[config.mk]
export PLATFORM = asap7
export DESIGN_NAME = alu_sequencer
export DESIGN_NICKNAME = d
export VERILOG_FILES = /design/src/rtl/alu_sequencer.sv
export SDC_FILE = /design/constraint.sdc
export NUM_CORES = 1
export LEC_CHECK = 0
export BUFFER_PORTS_ARGS = -buffer_cell BUFx2_ASAP7_75t_R
export CORE_UTILIZATION = 50
export CORNER = TC
export CTS_BUF_LIST = BUFx4_ASAP7_75t_R BUFx8_ASAP7_75t_R
export CTS_CLUSTER_DIAMETER = 25
export DETAILED_ROUTE_END_ITERATION = 10
export MAX_ROUTING_LAYER = M5
export PLACE_DENSITY = 0.85
export SETUP_SLACK_MARGIN = 15.0
export SLEW_MARGIN = 15
export SYNTH_ARGS = -nofsm -noshare
export SYNTH_HDL_FRONTEND = slang
export SYNTH_SLANG_ARGS = --single-unit
[constraint.sdc]
# times in ps, capacitances in fF
create_clock -name clk -period 310 [get_ports clk]
set_input_delay 31 -clock clk [delete_from_list [all_inputs] [get_ports clk]]
set_output_delay 31 -clock clk [all_outputs]
set_load 2 [all_outputs]
[src/rtl/alu_sequencer.sv]
// Front-end sequencer for alu_datapath: takes one request, drives the operand bus,
// strobes and start pulse, waits for completion or timeout and returns a response.
module alu_sequencer #(
  parameter int DATA_WIDTH = 8,
  parameter int TIMEOUT    = 16
) (
  input  logic                  clk,
  input  logic                  reset,
  input  logic                  req_valid,
  output logic                  req_ready,
  input  logic [1:0]            req_opcode,
  input  logic [DATA_WIDTH-1:0] req_a,
  input  logic [DATA_WIDTH-1:0] req_b,
  output logic                  rsp_valid,
  input  logic                  rsp_ready,
  output logic [DATA_WIDTH-1:0] rsp_result,
  output logic                  rsp_overflow,
  output logic                  rsp_timeout,
  output logic [DATA_WIDTH-1:0] alu_data,
  output logic [1:0]            opcode_value,
  output logic                  store_a,
  output logic                  store_b,
  output logic                  start,
  input  logic                  alu_done,
  input  logic [DATA_WIDTH-1:0] result,
  input  logic                  overflow
);

  typedef enum logic [2:0] {
    S_IDLE   = 3'd0,
    S_LOAD_A = 3'd1,
    S_LOAD_B = 3'd2,
    S_START  = 3'd3,
    S_WAIT   = 3'd4,
    S_RESP   = 3'd5
  } state_t;

  localparam logic [7:0] TO_LAST = 8'(TIMEOUT - 1);

  state_t                state_r, state_nx_s;
  logic [7:0]            cnt_r, cnt_nx_s;
  logic [1:0]            op_r, op_nx_s;
  logic [DATA_WIDTH-1:0] a_r, a_nx_s, b_r, b_nx_s;
  logic [DATA_WIDTH-1:0] rsp_result_r, res_nx_s;
  logic                  rsp_overflow_r, ovf_nx_s;
  logic                  rsp_timeout_r, to_nx_s;
  logic                  req_ready_r, rsp_valid_r, store_a_r, store_b_r, start_r;
  logic [DATA_WIDTH-1:0] alu_data_r, data_nx_s;

  // Next-state, captured operands and response fields
  always_comb begin
    state_nx_s = state_r;
    cnt_nx_s   = cnt_r;
    op_nx_s    = op_r;
    a_nx_s     = a_r;
    b_nx_s     = b_r;
    res_nx_s   = rsp_result_r;
    ovf_nx_s   = rsp_overflow_r;
    to_nx_s    = rsp_timeout_r;
    case (state_r)
      S_IDLE: begin
        if (req_valid && req_ready_r) begin
          state_nx_s = S_LOAD_A;
          op_nx_s    = req_opcode;
          a_nx_s     = req_a;
          b_nx_s     = req_b;
        end else begin
          state_nx_s = S_IDLE;
        end
      end
      S_LOAD_A: state_nx_s = S_LOAD_B;
      S_LOAD_B: state_nx_s = S_START;
      S_START: begin
        cnt_nx_s   = 8'd0;
        state_nx_s = S_WAIT;
      end
      S_WAIT: begin
        cnt_nx_s = cnt_r + 8'd1;
        // completion wins over a timeout landing in the same cycle
        if (alu_done) begin
          res_nx_s   = result;
          ovf_nx_s   = overflow & ~op_r[1];
          to_nx_s    = 1'b0;
          state_nx_s = S_RESP;
        end else if (cnt_r == TO_LAST) begin
          res_nx_s   = {DATA_WIDTH{1'b0}};
          ovf_nx_s   = 1'b0;
          to_nx_s    = 1'b1;
          state_nx_s = S_RESP;
        end else begin
          state_nx_s = S_WAIT;
        end
      end
      S_RESP: begin
        if (rsp_ready) begin
          state_nx_s = S_IDLE;
        end else begin
          state_nx_s = S_RESP;
        end
      end
      default: state_nx_s = S_IDLE;
    endcase
  end

  // Operand bus value for the upcoming state
  always_comb begin
    data_nx_s = {DATA_WIDTH{1'b0}};
    case (state_nx_s)
      S_LOAD_A: data_nx_s = a_nx_s;
      S_LOAD_B: data_nx_s = b_nx_s;
      default:  data_nx_s = {DATA_WIDTH{1'b0}};
    endcase
  end

  // State register; outputs are registered from the next state so they align with it
  always_ff @(posedge clk) begin
    if (reset) begin
      state_r        <= S_IDLE;
      cnt_r          <= 8'd0;
      op_r           <= 2'd0;
      a_r            <= {DATA_WIDTH{1'b0}};
      b_r            <= {DATA_WIDTH{1'b0}};
      rsp_result_r   <= {DATA_WIDTH{1'b0}};
      rsp_overflow_r <= 1'b0;
      rsp_timeout_r  <= 1'b0;
      req_ready_r    <= 1'b1;
      rsp_valid_r    <= 1'b0;
      store_a_r      <= 1'b0;
      store_b_r      <= 1'b0;
      start_r        <= 1'b0;
      alu_data_r     <= {DATA_WIDTH{1'b0}};
    end else begin
      state_r        <= state_nx_s;
      cnt_r          <= cnt_nx_s;
      op_r           <= op_nx_s;
      a_r            <= a_nx_s;
      b_r            <= b_nx_s;
      rsp_result_r   <= res_nx_s;
      rsp_overflow_r <= ovf_nx_s;
      rsp_timeout_r  <= to_nx_s;
      req_ready_r    <= (state_nx_s == S_IDLE);
      rsp_valid_r    <= (state_nx_s == S_RESP);
      store_a_r      <= (state_nx_s == S_LOAD_A);
      store_b_r      <= (state_nx_s == S_LOAD_B);
      start_r        <= (state_nx_s == S_START);
      alu_data_r     <= data_nx_s;
    end
  end

  assign req_ready    = req_ready_r;
  assign rsp_valid    = rsp_valid_r;
  assign rsp_result   = rsp_result_r;
  assign rsp_overflow = rsp_overflow_r;
  assign rsp_timeout  = rsp_timeout_r;
  assign alu_data     = alu_data_r;
  assign opcode_value = op_r;
  assign store_a      = store_a_r;
  assign store_b      = store_b_r;
  assign start        = start_r;

endmodule

After elaboration in Yosys (flattened, before gate mapping)
Cells that the tools add are included.
{"block": "word_totals", "reg_bits": 52, "inputBits": 32, "out_inout_bits": 25, "wordCells": 51}
{"block": "classes", "add_sub_neg": 1, "n_eq_ne": 10, "muxes": 17, "n_bitwise": 2, "reduce_logical": 7}
{"operator": "$mux 8", "count": 6}
{"operator": "$pmux 8 s2", "count": 2}
{"operator": "$pmux 3 s6", "count": 1}
{"operator": "$eq 3x2->1 const B", "count": 4}
{"operator": "$eq 3x3->1 const B", "count": 3}
{"operator": "$add 8x1->8 const B", "count": 1}
{"operator": "$eq 8x4->1 const B", "count": 1}
{"operator": "$mux 1", "count": 7}
{"operator": "$eq 3x1->1 const B", "count": 2}
{"operator": "$logic_not 3->1", "count": 2}
{"operator": "$reduce_and 2->1", "count": 2}
{"operator": "$reduce_bool 2->1", "count": 2}
{"operator": "$mux 3", "count": 1}
{"operator": "$and 1x1->1", "count": 1}
{"operator": "$logic_and 1x1->1", "count": 1}
{"operator": "$not 1->1", "count": 1}

Longest topological paths before layout
Gate-level depths: netlist of the first run.
{"block": "depth", "ltp_word": 6, "depth_mapped": 6, "depth_no_buf": 4}

Least setup slack after synthesis of the first run
OpenSTA, ideal clock, no wires.
{"block": "synth_path", "kind": "reg2reg", "start": "register cnt_r[4]", "end": "register cnt_r[7]", "setup_ps": 17.8, "arrival_ps": 209.2, "t_required_ps": 292.2, "slack_ps": 82.9, "path_stages_with_launch": 5, "n_path_buf": 0, "period_less_slack_ps": 227.1, "cell_sequence": "DFFHQNx1 > OR5x1 > OR5x1 > NOR2x1 > OA21x2"}
{"block": "synth_via", "elab_chain_cells": 2}
{"item": "start, declared", "line": "41", "text": "logic [7:0] cnt_r, cnt_nx_s;"}
{"item": "start signal, assigned", "line": "134", "text": "cnt_r <= cnt_nx_s;"}
{"item": "$add 8x1->8", "line": "78", "text": "cnt_nx_s = cnt_r + 8'd1;"}
{"item": "$pmux 8 s2", "line": "60", "text": "case (state_r)"}
No other way between the ends.
A chain may end at the register's enable or synchronous reset.

Final worst setup path of the first run
{"block": "layout_path", "start": "register state_r[2]", "end": "register alu_data_r[0], in the netlist alu_data[0]"}
{"block": "layout_via", "elab_chain_cells": 4, "word_cells_on_any_way": 12, "classes_between": "eq/ne: 7; mux: 4; reduce/logical: 1"}
{"item": "start, declared", "line": "40", "text": "state_t state_r, state_nx_s;"}
{"item": "start signal, assigned", "line": "133", "text": "state_r <= state_nx_s;"}
{"item": "$eq 3x3->1, or another cell as far along", "line": "60"}
{"item": "$pmux 3 s6", "line": "60"}
{"item": "$eq 3x2->1 or $eq 3x1->1 (tied branches)", "line": "108", "text": "case (state_nx_s)"}
{"item": "$pmux 8 s2 *", "line": "108"}
{"item": "end signal, assigned", "line": "131", "text": "alu_data_r <= {DATA_WIDTH{1'b0}};"}
{"item": "end signal, assigned", "line": "146", "text": "alu_data_r <= data_nx_s;"}
{"item": "end, declared", "line": "48", "text": "logic [DATA_WIDTH-1:0] alu_data_r, data_nx_s;"}
Every way passes the cells marked *; elsewhere a longest branch is shown, timed or not.

==> out/metrics.csv, run 1 <==
metric,value,unit
endpoint_kind,flop,
vias_per_cell,5.994,
cp-start-kind,flop,
drcViolationCount,0,
crit_fanout,9,
drt_wl_total,494,um
syn2layout_area_growth,23.07,%
groute.layer.m3.usage,13.72,%
tns,0,ps
ys_seq_area_share,44.92,%
ys_warn_count,1,
synth_comb_area_leader,compound AO/OA/AOI/OAI gates,
die_h,9.558,um
m4_usage,2.159,%
cts_made_buffers,5,
cts_root_buffer,BUFx4,
gr-usage-all-layers,9.265,%
synth_top_area_share,44.92,%
ff2ff_path_depth,4,
drt_iter0_markers,35,
die-area,91.36,sq um
fin_crit_sh,85.20,%
grt_pass1_wl,829,um
ioPinCount,57,
synth_compound_area_share,23.74,%
synth.distinct_cells,25,
setup-violations-final,0,
maxCapViolCount,0,
yosysTopAreaCell,DFFHQNx1,
final_cells,343,
nNetsFinal,320,
coreArea,54.72,sq um
syn-num-nets,256,
max_slew_margin,60.91,%
rrSetupSlack,46,ps
min_to,state_r[0]$_SDFF_PP0_,
min_period,264.1,ps
ys_ff_latch,44,
initial_utilization,52.20,%
rows,27,
fin_util,64.24,%
peakVddDrop,4.489,mV
rsz0062_at_grt,false,
hold_path.class,in -> reg,
worst-setup-path-type,reg -> reg,
globalplace.congestion,0.5212,
cts_resized,0,
dieWidth,9.558,um
final-hold-violation-count,0,
worstMarginPinSlew,125.1,ps
clock-sinks,44,
tritoncts,built,
worst_skew_pair.late_latency,57,ps
grt-ovfl-total,0,
dp_hpwl,371.7,um
dp_cells,327,
synthCells,224,
vias,2056,
syn_area_per_cell,0.1275,sq um
p_per_area,12660,mW/mm^2
status,"complete, no violations",
synthAdderAreaFrac,0,%
slew_viol_final,0,
busiest_layer,M2,
synthTopCellsByArea,"DFFHQNx1 (45%), NAND2x1 (7.0%), INVx1 (6.9%)",
reg2reg_to,alu_data[0]$_SDFF_PP0_,
diodes,0,
final_common_cell,BUFx2,
crit_required,356,ps
clockBufferDepth,2,
hold_start,reset,
yosys.area_share.simple,21.39,%
port_buffers,56,
grt_max_degree,30,
cp_data_arrival_time,310,ps
drive_gt1_share,38.06,%
skew,3.326,ps
htree_levels,2,
final_cell_mix,"BUFx2 (64), INVx1 (45), DFFHQNx1 (44)",
dr.pass1.iters,3,
synthesis.area,28.56,sq um
final.fill_count,280,
wl_per_cell,1.440,um
fmax,3786,MHz
grt_use_m2,14.44,%
whs_path_depth,2,
ant_nets,0,
clk_pin_slew,25,ps
p_leak,31.23,nW
synth_xor_area_share,0,%
grt_pass1_vias,1972,
r2r-start,state_r[2]$_SDFF_PP0_,
## report_power, final
part	internal [mW]	leakage [nW]	switching (mW)
Clock	0.0472	1.06	0.0535
Sequential	0.205	9.75	0.0166
Combinational	0.0574	20.4	0.0654
Total	0.309	31.2	0.136
## state kept, by name, summed over array words and instances, names as in the netlist, 2 cells and up
signal / count
alu_data: 8
cnt_r: 8
opcode_value: 2
state_r: 3
rsp_result: 8
b_r: 8
## critical path, stage by stage (launching register included)
cell      delay (ps)
DFFHQNx1          78
INVx1             40
OR3x1             81
OAI22x1           27
AND2x2            26
## how the worst max path moves through the flow
stage,end,slack [ps],depth (start not counted),startpoint
after detailed placement,alu_data[3]$_SDFF_PP0_,48,4,state_r[2]$_SDFF_PP0_
after global placement,alu_data[4]$_SDFF_PP0_,50,4,state_r[2]$_SDFF_PP0_
final,alu_data[0]$_SDFF_PP0_,46,4,state_r[2]$_SDFF_PP0_
after CTS,alu_data[7]$_SDFF_PP0_,46,4,state_r[2]$_SDFF_PP0_
after global routing,alu_data[7]$_SDFF_PP0_,36,4,state_r[2]$_SDFF_PP0_
after floorplan,cnt_r[7]$_SDFFE_PP0P_,83,4,cnt_r[4]$_SDFFE_PP0P_
## layout make-up
cell class	instances	area (sq um)	area share [%]
Tap cell	54	1.575	4.479
Multi-Input combinational cell	124	12.89	36.67
Clock buffer	7	0.7873	2.240
Clock inverter	1	0.08748	0.2489
Timing Repair Buffer	68	5.016	14.27
Sequential cell	44	12.83	36.50
Inverter	45	1.968	5.599
## cell families (layout without fill, tap and decap cells)
group,after synthesis,after routing
and+or+nand+nor,66,66
AOI/OAI and AO/OA,58,58
DFF,44,44
buffers and inverters,56,121
## synthesized netlist by cell type
library cell,instances
AO32x1,2
AOI211x1,1
OA21x2,5
NOR2x2,1
AOI21x1,12
NOR2x1,5
AND2x2,12
OR5x1,2
BUFx3,5
OR4x1,3
AO221x1,2
OA211x2,13
NAND2x1,23
OR3x1,4
NOR3x1,2
OAI22x1,8
OR2x2,1
INVx1,45
OAI21x1,1
BUFx2,6
DFFHQNx1,44
AO31x2,1
AND4x2,1
AND3x1,12
AO21x1,13
## metrics by stage
stage / hold WS [ps] / power (mW) / cell area [sq um] / setup WS, ps
floorplan: 40.99 / 0.3276 / 28.56 / 82.94
global placement: 58.91 / 0.3485 / 33.69 / 50.37
detailed placement: 59.44 / 0.3497 / 33.69 / 47.65
CTS: 1.949 / 0.4464 / 35.15 / 46.46
global route: 1.464 / 0.4581 / 35.15 / 35.66
finish: 3.150 / 0.4449 / 35.15 / 45.87
## per-layer routing
layer	up-vias	wire (um)	part of all wire (%)
M1	864	-	-
M2	1037	181	37
M3	105	232	47
M4	50	34	6.9
M5	0	45	9.1
M6	0	0	0
M7	-	0	0
## timing repair
item,4_1_cts,5_1_grt
setup buffers,0,0
hold endpoints to repair,8,0
hold buffers,8,0
No activity file was read; power rests on OpenSTA's default activity.
==> inputs of run 2 (changes only) <==
Settings changed: PLACE_DENSITY 0.85 to 0.87.
Clock period 310 ps to 240 ps, I/O delays scaled along.
==> run 2 against run 1 <==
  * Fmax grew 16%
  * Cell count grew 9.0%
  * Largest power group unchanged
  * Core utilization grew 4.8 points
  * Worst hold slack lost 1.6 ps
  * Total power grew 35%
  * Sequential power grew 29%
  * Critical path depth grew 1
  * First-iteration DRC count grew 11%
==> out/metrics.csv, run 2 (synthesized netlist as in run 1, its figures left out) <==
metric,value,unit,change
status,"complete, no violations",,
slew_viol_final,0,,unchanged
die_h,9.558,um,unchanged
worst-path-buf-inv,1,,unchanged
final_cells,374,,+9.0%
grt_pass1_vias,2125,,+7.8%
die-area,91.36,sq um,unchanged
gr-usage-all-layers,10.20,%,+0.93 points
endpoint_kind,flop,,
ioPinCount,57,,unchanged
coreArea,54.72,sq um,unchanged
grt_pass1_wl,903,um,+8.9%
final_common_cell,BUFx2,,
tns,0,ps,unchanged
min_period,228.1,ps,-35.99 ps
grt_max_degree,19,,-37%
dieWidth,9.558,um,unchanged
drt_wl_total,554,um,+12%
p_per_area,15890,mW/mm^2,+26%
fin_crit_sh,95.06,%,+9.9 points
drive_gt1_share,44.38,%,+6.3 points
skew,3.450,ps,+0.1236 ps
worst-setup-path-type,reg -> reg,,
initial_utilization,52.20,%,unchanged
critical-path-top-delay-family,simple AND/OR/NAND/NOR gates,,
max_slew_margin,69.28,%,+8.4 points
crit_top_cell,NAND2x1,,
clk_pin_slew,25,ps,about the same
globalplace.congestion,0.5369,,+3.0%
crit_fanout,18,,+9
pwr-share-clk,21.8,%,-0.8 points
switchingPower,0.1827,mW,+35%
worst_skew_pair.late_latency,57,ps,about the same
routed-wl-m4,51,um,+50%
maxCapViolCount,0,,unchanged
crit_required,288,ps,-69 ps
clockBufferDepth,2,,unchanged
peakVddDrop,4.800,mV,+6.9%
fin_hold_ws,1.596,ps,-1.554 ps
rsz0062_at_grt,true,,
final-hold-violation-count,0,,unchanged
cts_root_buffer,BUFx4,,
final_cell_mix,"BUFx2 (81), INVx1 (44), DFFHQNx1 (44)",,
port_buffers,56,,unchanged
ant_nets,0,,unchanged
worstMarginPinSlew,98.31,ps,-26.78 ps
hold_path.class,in -> reg,,
diodes,0,,unchanged
path_cells,NAND2x1 > OR4x1 > BUFx6f > NAND2x1 > OA211x2,,
vias,2198,,+6.9%
p_int,0.4179,mW,+35%
crit_slowest_cell,DFFHQNx1,,
vias_per_cell,5.877,,-2.0%
wl_m2,190,um,+5.0%
cts_made_buffers,5,,unchanged
drcViolationCount,0,,unchanged
setup-violations-final,0,,unchanged
top_layer,M5,,
cp_slowest_stage_delay,70,ps,-11 ps
switching_share,30.42,%,-0.052 points
drt_iter0_markers,39,,+11%
dp_cells,336,,+2.8%
fin_util,69.09,%,+4.8 points
combPwrFrac,31.0,%,+3.4 points
cp_data_arrival_time,276,ps,-35 ps
rows,27,,unchanged
nNetsFinal,351,,+9.7%
dr.pass1.iters,3,,unchanged
dpl_cell_area,34.60,sq um,+2.7%
p_leak,35.43,nW,+13%
wl_m3,270,um,+16%
dp_hpwl,397.2,um,+6.9%
fmax,4383,MHz,+16%
clock-sinks,44,,unchanged
htree_levels,2,,unchanged
stdcell_area,37.81,sq um,+7.5%
p_seq_share,47.3,%,-2.4 points
tritoncts,built,,
wl_per_cell,1.481,um,+2.9%
syn2layout_area_growth,32.36,%,
cp-start-kind,flop,,
grt-ovfl-total,0,,unchanged
## run 2: changes by cell type in the layout (fill, tap and decap cells not counted)
cell,delta
INVx2,+1
BUFx2,+17
BUFx3,+11
BUFx6f,+3
INVx1,-1
## run 2: metrics by stage
step	power [mW]	setup WS, ps
after floorplan	0.4231	15.47
after global placement	0.4578	10.48
final	0.6007	11.86
after CTS	0.5963	12.47
after global routing	0.6170	8.864
after detailed placement	0.4608	3.634
## run 2: worst min-delay path, cell delays in order
cell and delay, ps:
BUFx2 15, INVx1 9, OAI22x1 8, AND2x2 18
## run 2: what timing repair did
action                                 CTS  global route
hold buffers                            21             4
setup buffers                            3             2
setup endpoints to repair               28            21
endpoints found under the hold margin   21             4
resized for setup                        2             1
## run 2: final cells by class
cell class | count | area [sq um]
fill | 259 | 16.91
multi-input combinational | 124 | 12.89
sequential | 44 | 12.83
timing repair buffer | 99 | 7.655
inverter | 45 | 1.983
tap | 54 | 1.575
clock buffer | 7 | 0.7873
clock inverter | 1 | 0.08748
## run 2: power by group through the flow
stage | sequential, mW | clock [mW] | combinational [mW]
final | 0.284 | 0.131 | 0.186
after global routing | 0.285 | 0.138 | 0.194
after CTS | 0.284 | 0.132 | 0.181
after detailed placement | 0.295 | 0 | 0.166
after global placement | 0.294 | 0 | 0.163
after floorplan | 0.292 | 0 | 0.131
## run 2: metal layers
| layer | up-vias | global-route usage (%) |
|---|---|---|
| M1 | 926 | - |
| M2 | 1111 | 15.40 |
| M3 | 118 | 15.58 |
| M4 | 43 | 2.756 |
| M5 | 0 | 4.607 |
| M6 | 0 | - |
| M7 | - | - |
## run 2: worst paths after layout
kind	slack [ps]	cells after the start	startpoint	endpoint
min	2	4	req_a[1]	alu_data[1]$_SDFF_PP0_
min reg2reg	60	1	rsp_timeout$_SDFFE_PP0P_	rsp_timeout$_SDFFE_PP0P_
max	12	5	state_r[2]$_SDFF_PP0_	b_r[0]$_SDFF_PP0_
max reg2reg	12	5	state_r[2]$_SDFF_PP0_	b_r[0]$_SDFF_PP0_
==> inputs of run 3 (changes only) <==
--- a/config.mk
+++ b/config.mk
@@ -14,3 +14,3 @@
 export MAX_ROUTING_LAYER = M5
-export PLACE_DENSITY = 0.87
+export PLACE_DENSITY = 0.79
 export SETUP_SLACK_MARGIN = 15.0
--- a/constraint.sdc
+++ b/constraint.sdc
@@ -4,2 +4,2 @@
 set_output_delay 24 -clock clk [all_outputs]
-set_load 2 [all_outputs]
+set_load 10 [all_outputs]
==> run 3 against run 2 <==
  * Via count decreased by 0.55%
  * Core utilization up 0.11 points
  * Die area stayed put
  * Sequential power is essentially flat
  * Fmax is 0.48% lower
  * Highest routed layer unchanged
  * Critical endpoint is now b_r[1]$_SDFF_PP0_
==> out/metrics.csv, run 3 (synthesized netlist as in run 1, its figures left out) <==
metric,value,unit,change
p_leak,35.60,nW,+0.48%
grt_pass1_wl,921,um,+2.0%
nNetsFinal,348,,-0.85%
diodes,0,,unchanged
final_common_cell,BUFx2,,
status,"complete, no violations",,
drt_iter0_markers,29,,-26%
wl_m3,265,um,-1.9%
die-area,91.36,sq um,unchanged
tns,0,ps,unchanged
ff2ff_path_depth,5,,unchanged
cp_slowest_stage_delay,65,ps,-5 ps
crit_fanout,15,,-3
crit_required,286,ps,-2 ps
coreArea,54.72,sq um,unchanged
grt_max_degree,19,,unchanged
clk_pin_slew,25,ps,about the same
min_period,229.2,ps,+1.109 ps
gr-usage-all-layers,10.31,%,+0.12 points
clock-sinks,44,,unchanged
path_cells,NAND2x1 > OR4x1 > BUFx10 > NAND2x1 > OA211x2,,
worst_skew_pair.late_latency,58,ps,about the same
setup-violations-final,0,,unchanged
dp_hpwl,388.2,um,-2.3%
slew_viol_final,0,,unchanged
initial_utilization,52.20,%,unchanged
fmax,4362,MHz,-0.48%
ant_nets,0,,unchanged
wl_m2,199,um,+4.7%
min_to,alu_data[1]$_SDFF_PP0_,,
tritoncts,built,,
hold_path.class,in -> reg,,
pre_cts_ws,-0.3652,ps,-3.999 ps
routed-wl-m4,54,um,+5.9%
syn2layout_area_growth,32.57,%,
port_buffers,56,,unchanged
peakVddDrop,4.892,mV,+1.9%
htree_levels,2,,unchanged
fin_crit_sh,95.52,%,+0.46 points
worst-setup-path-type,reg -> reg,,
p_per_area,16880,mW/mm^2,+6.3%
whs_path_depth,4,,unchanged
clockBufferDepth,2,,unchanged
final-hold-violation-count,0,,unchanged
drcViolationCount,0,,unchanged
crit_slowest_cell,DFFHQNx1,,
grt-ovfl-total,0,,unchanged
dr.pass1.iters,3,,unchanged
wl_per_cell,1.504,um,+1.5%
cts_made_buffers,5,,unchanged
skew,3.874,ps,+0.4245 ps
final.fill_count,292,,+13%
hold_start,req_a[1],,
endpoint_kind,flop,,
worstMarginPinSlew,96.26,ps,-2.050 ps
worst-path-buf-inv,1,,unchanged
vias,2186,,-0.55%
dieWidth,9.558,um,unchanged
grt_pass1_vias,2090,,-1.6%
r2r-start,state_r[0]$_SDFF_PP0_,,
crit_start,state_r[0]$_SDFF_PP0_,,
critical-path-top-delay-family,simple AND/OR/NAND/NOR gates,,
rrSetupSlack,11,ps,about the same
vias_per_cell,5.892,,+0.26%
globalplace.congestion,0.5354,,-0.28%
layout_setup_ws,10.75,ps,-1.109 ps
drt_wl_total,558,um,+0.72%
rows,27,,unchanged
die_h,9.558,um,unchanged
maxCapViolCount,0,,unchanged
cts_root_buffer,BUFx4,,
ioPinCount,57,,unchanged
final_cell_mix,"BUFx2 (80), INVx1 (44), DFFHQNx1 (44)",,
reg2reg_to,b_r[1]$_SDFF_PP0_,,
rsz0062_at_grt,true,,
cp_data_arrival_time,275,ps,about the same
cp-start-kind,flop,,
crit_top_cell,NAND2x1,,
drive_gt1_share,44.79,%,+0.42 points
max_slew_margin,69.92,%,+0.64 points
## run 3: worst max-delay path by stage
stage	to	slack, ps	depth (start not counted)
6_report	b_r[1]$_SDFF_PP0_	11	5
4_1_cts	b_r[0]$_SDFF_PP0_	14	5
5_1_grt	b_r[1]$_SDFF_PP0_	3	5
3_3_place_gp	cnt_r[6]$_SDFFE_PP0P_	5	5
3_5_place_dp	cnt_r[6]$_SDFFE_PP0P_	-0.4	5
2_1_floorplan	b_r[0]$_SDFF_PP0_	15	6
## run 3: power breakdown
group / switching [mW] / internal (mW)
combinational: 0.137 / 0.0954
sequential: 0.0188 / 0.264
clock: 0.0699 / 0.0539
total: 0.226 / 0.414
## run 3: cell type report
cell class | count | area, sq um | share of cell area, %
clock buffers | 6 | 0.6853 | 1.810
inverters | 45 | 1.997 | 5.275
repair buffers | 96 | 7.523 | 19.87
multi-input cells | 124 | 13.14 | 34.69
clock inverters | 2 | 0.1166 | 0.3080
well taps | 54 | 1.575 | 4.159
flip-flops and latches | 44 | 12.83 | 33.89
## run 3: routing by layer
metal / track usage (%) / vias up / part of all wire (%)
M7: - / - / 0
M5: 3.887 / 0 / 6.8
M1: - / 920 / -
M4: 2.389 / 43 / 9.7
M3: 15.87 / 120 / 47
M6: - / 0 / 0
M2: 16.47 / 1103 / 36
## run 3: what timing repair did
action	in CTS	in global routing
setup endpoints to repair	38	32
pin swaps	0	1
hold buffers	21	3
setup buffers	2	0
resized for setup	6	4
gates cloned	1	0
hold endpoints to repair	21	3
## run 3: worst min-delay path: stages
cell and delay (ps):
BUFx2 15, INVx1 8, OAI22x1 8, AND2x2 18
## run 3: per-stage QoR
step | total power [mW] | hold slack [ps] | util (%) | area, sq um | std cells
after global placement | 0.5017 | 51.67 | 63.34 | 34.66 | 336
final | 0.6392 | 0.2428 | 69.20 | 37.86 | 371
after CTS | 0.6366 | 0.1742 | 68.45 | 37.46 | 368
after detailed placement | 0.5030 | 52.36 | 63.34 | 34.66 | 336
after floorplan | 0.4636 | 33.99 | - | 28.56 | 224
after global routing | 0.6575 | 0.03064 | 69.20 | 37.86 | 371
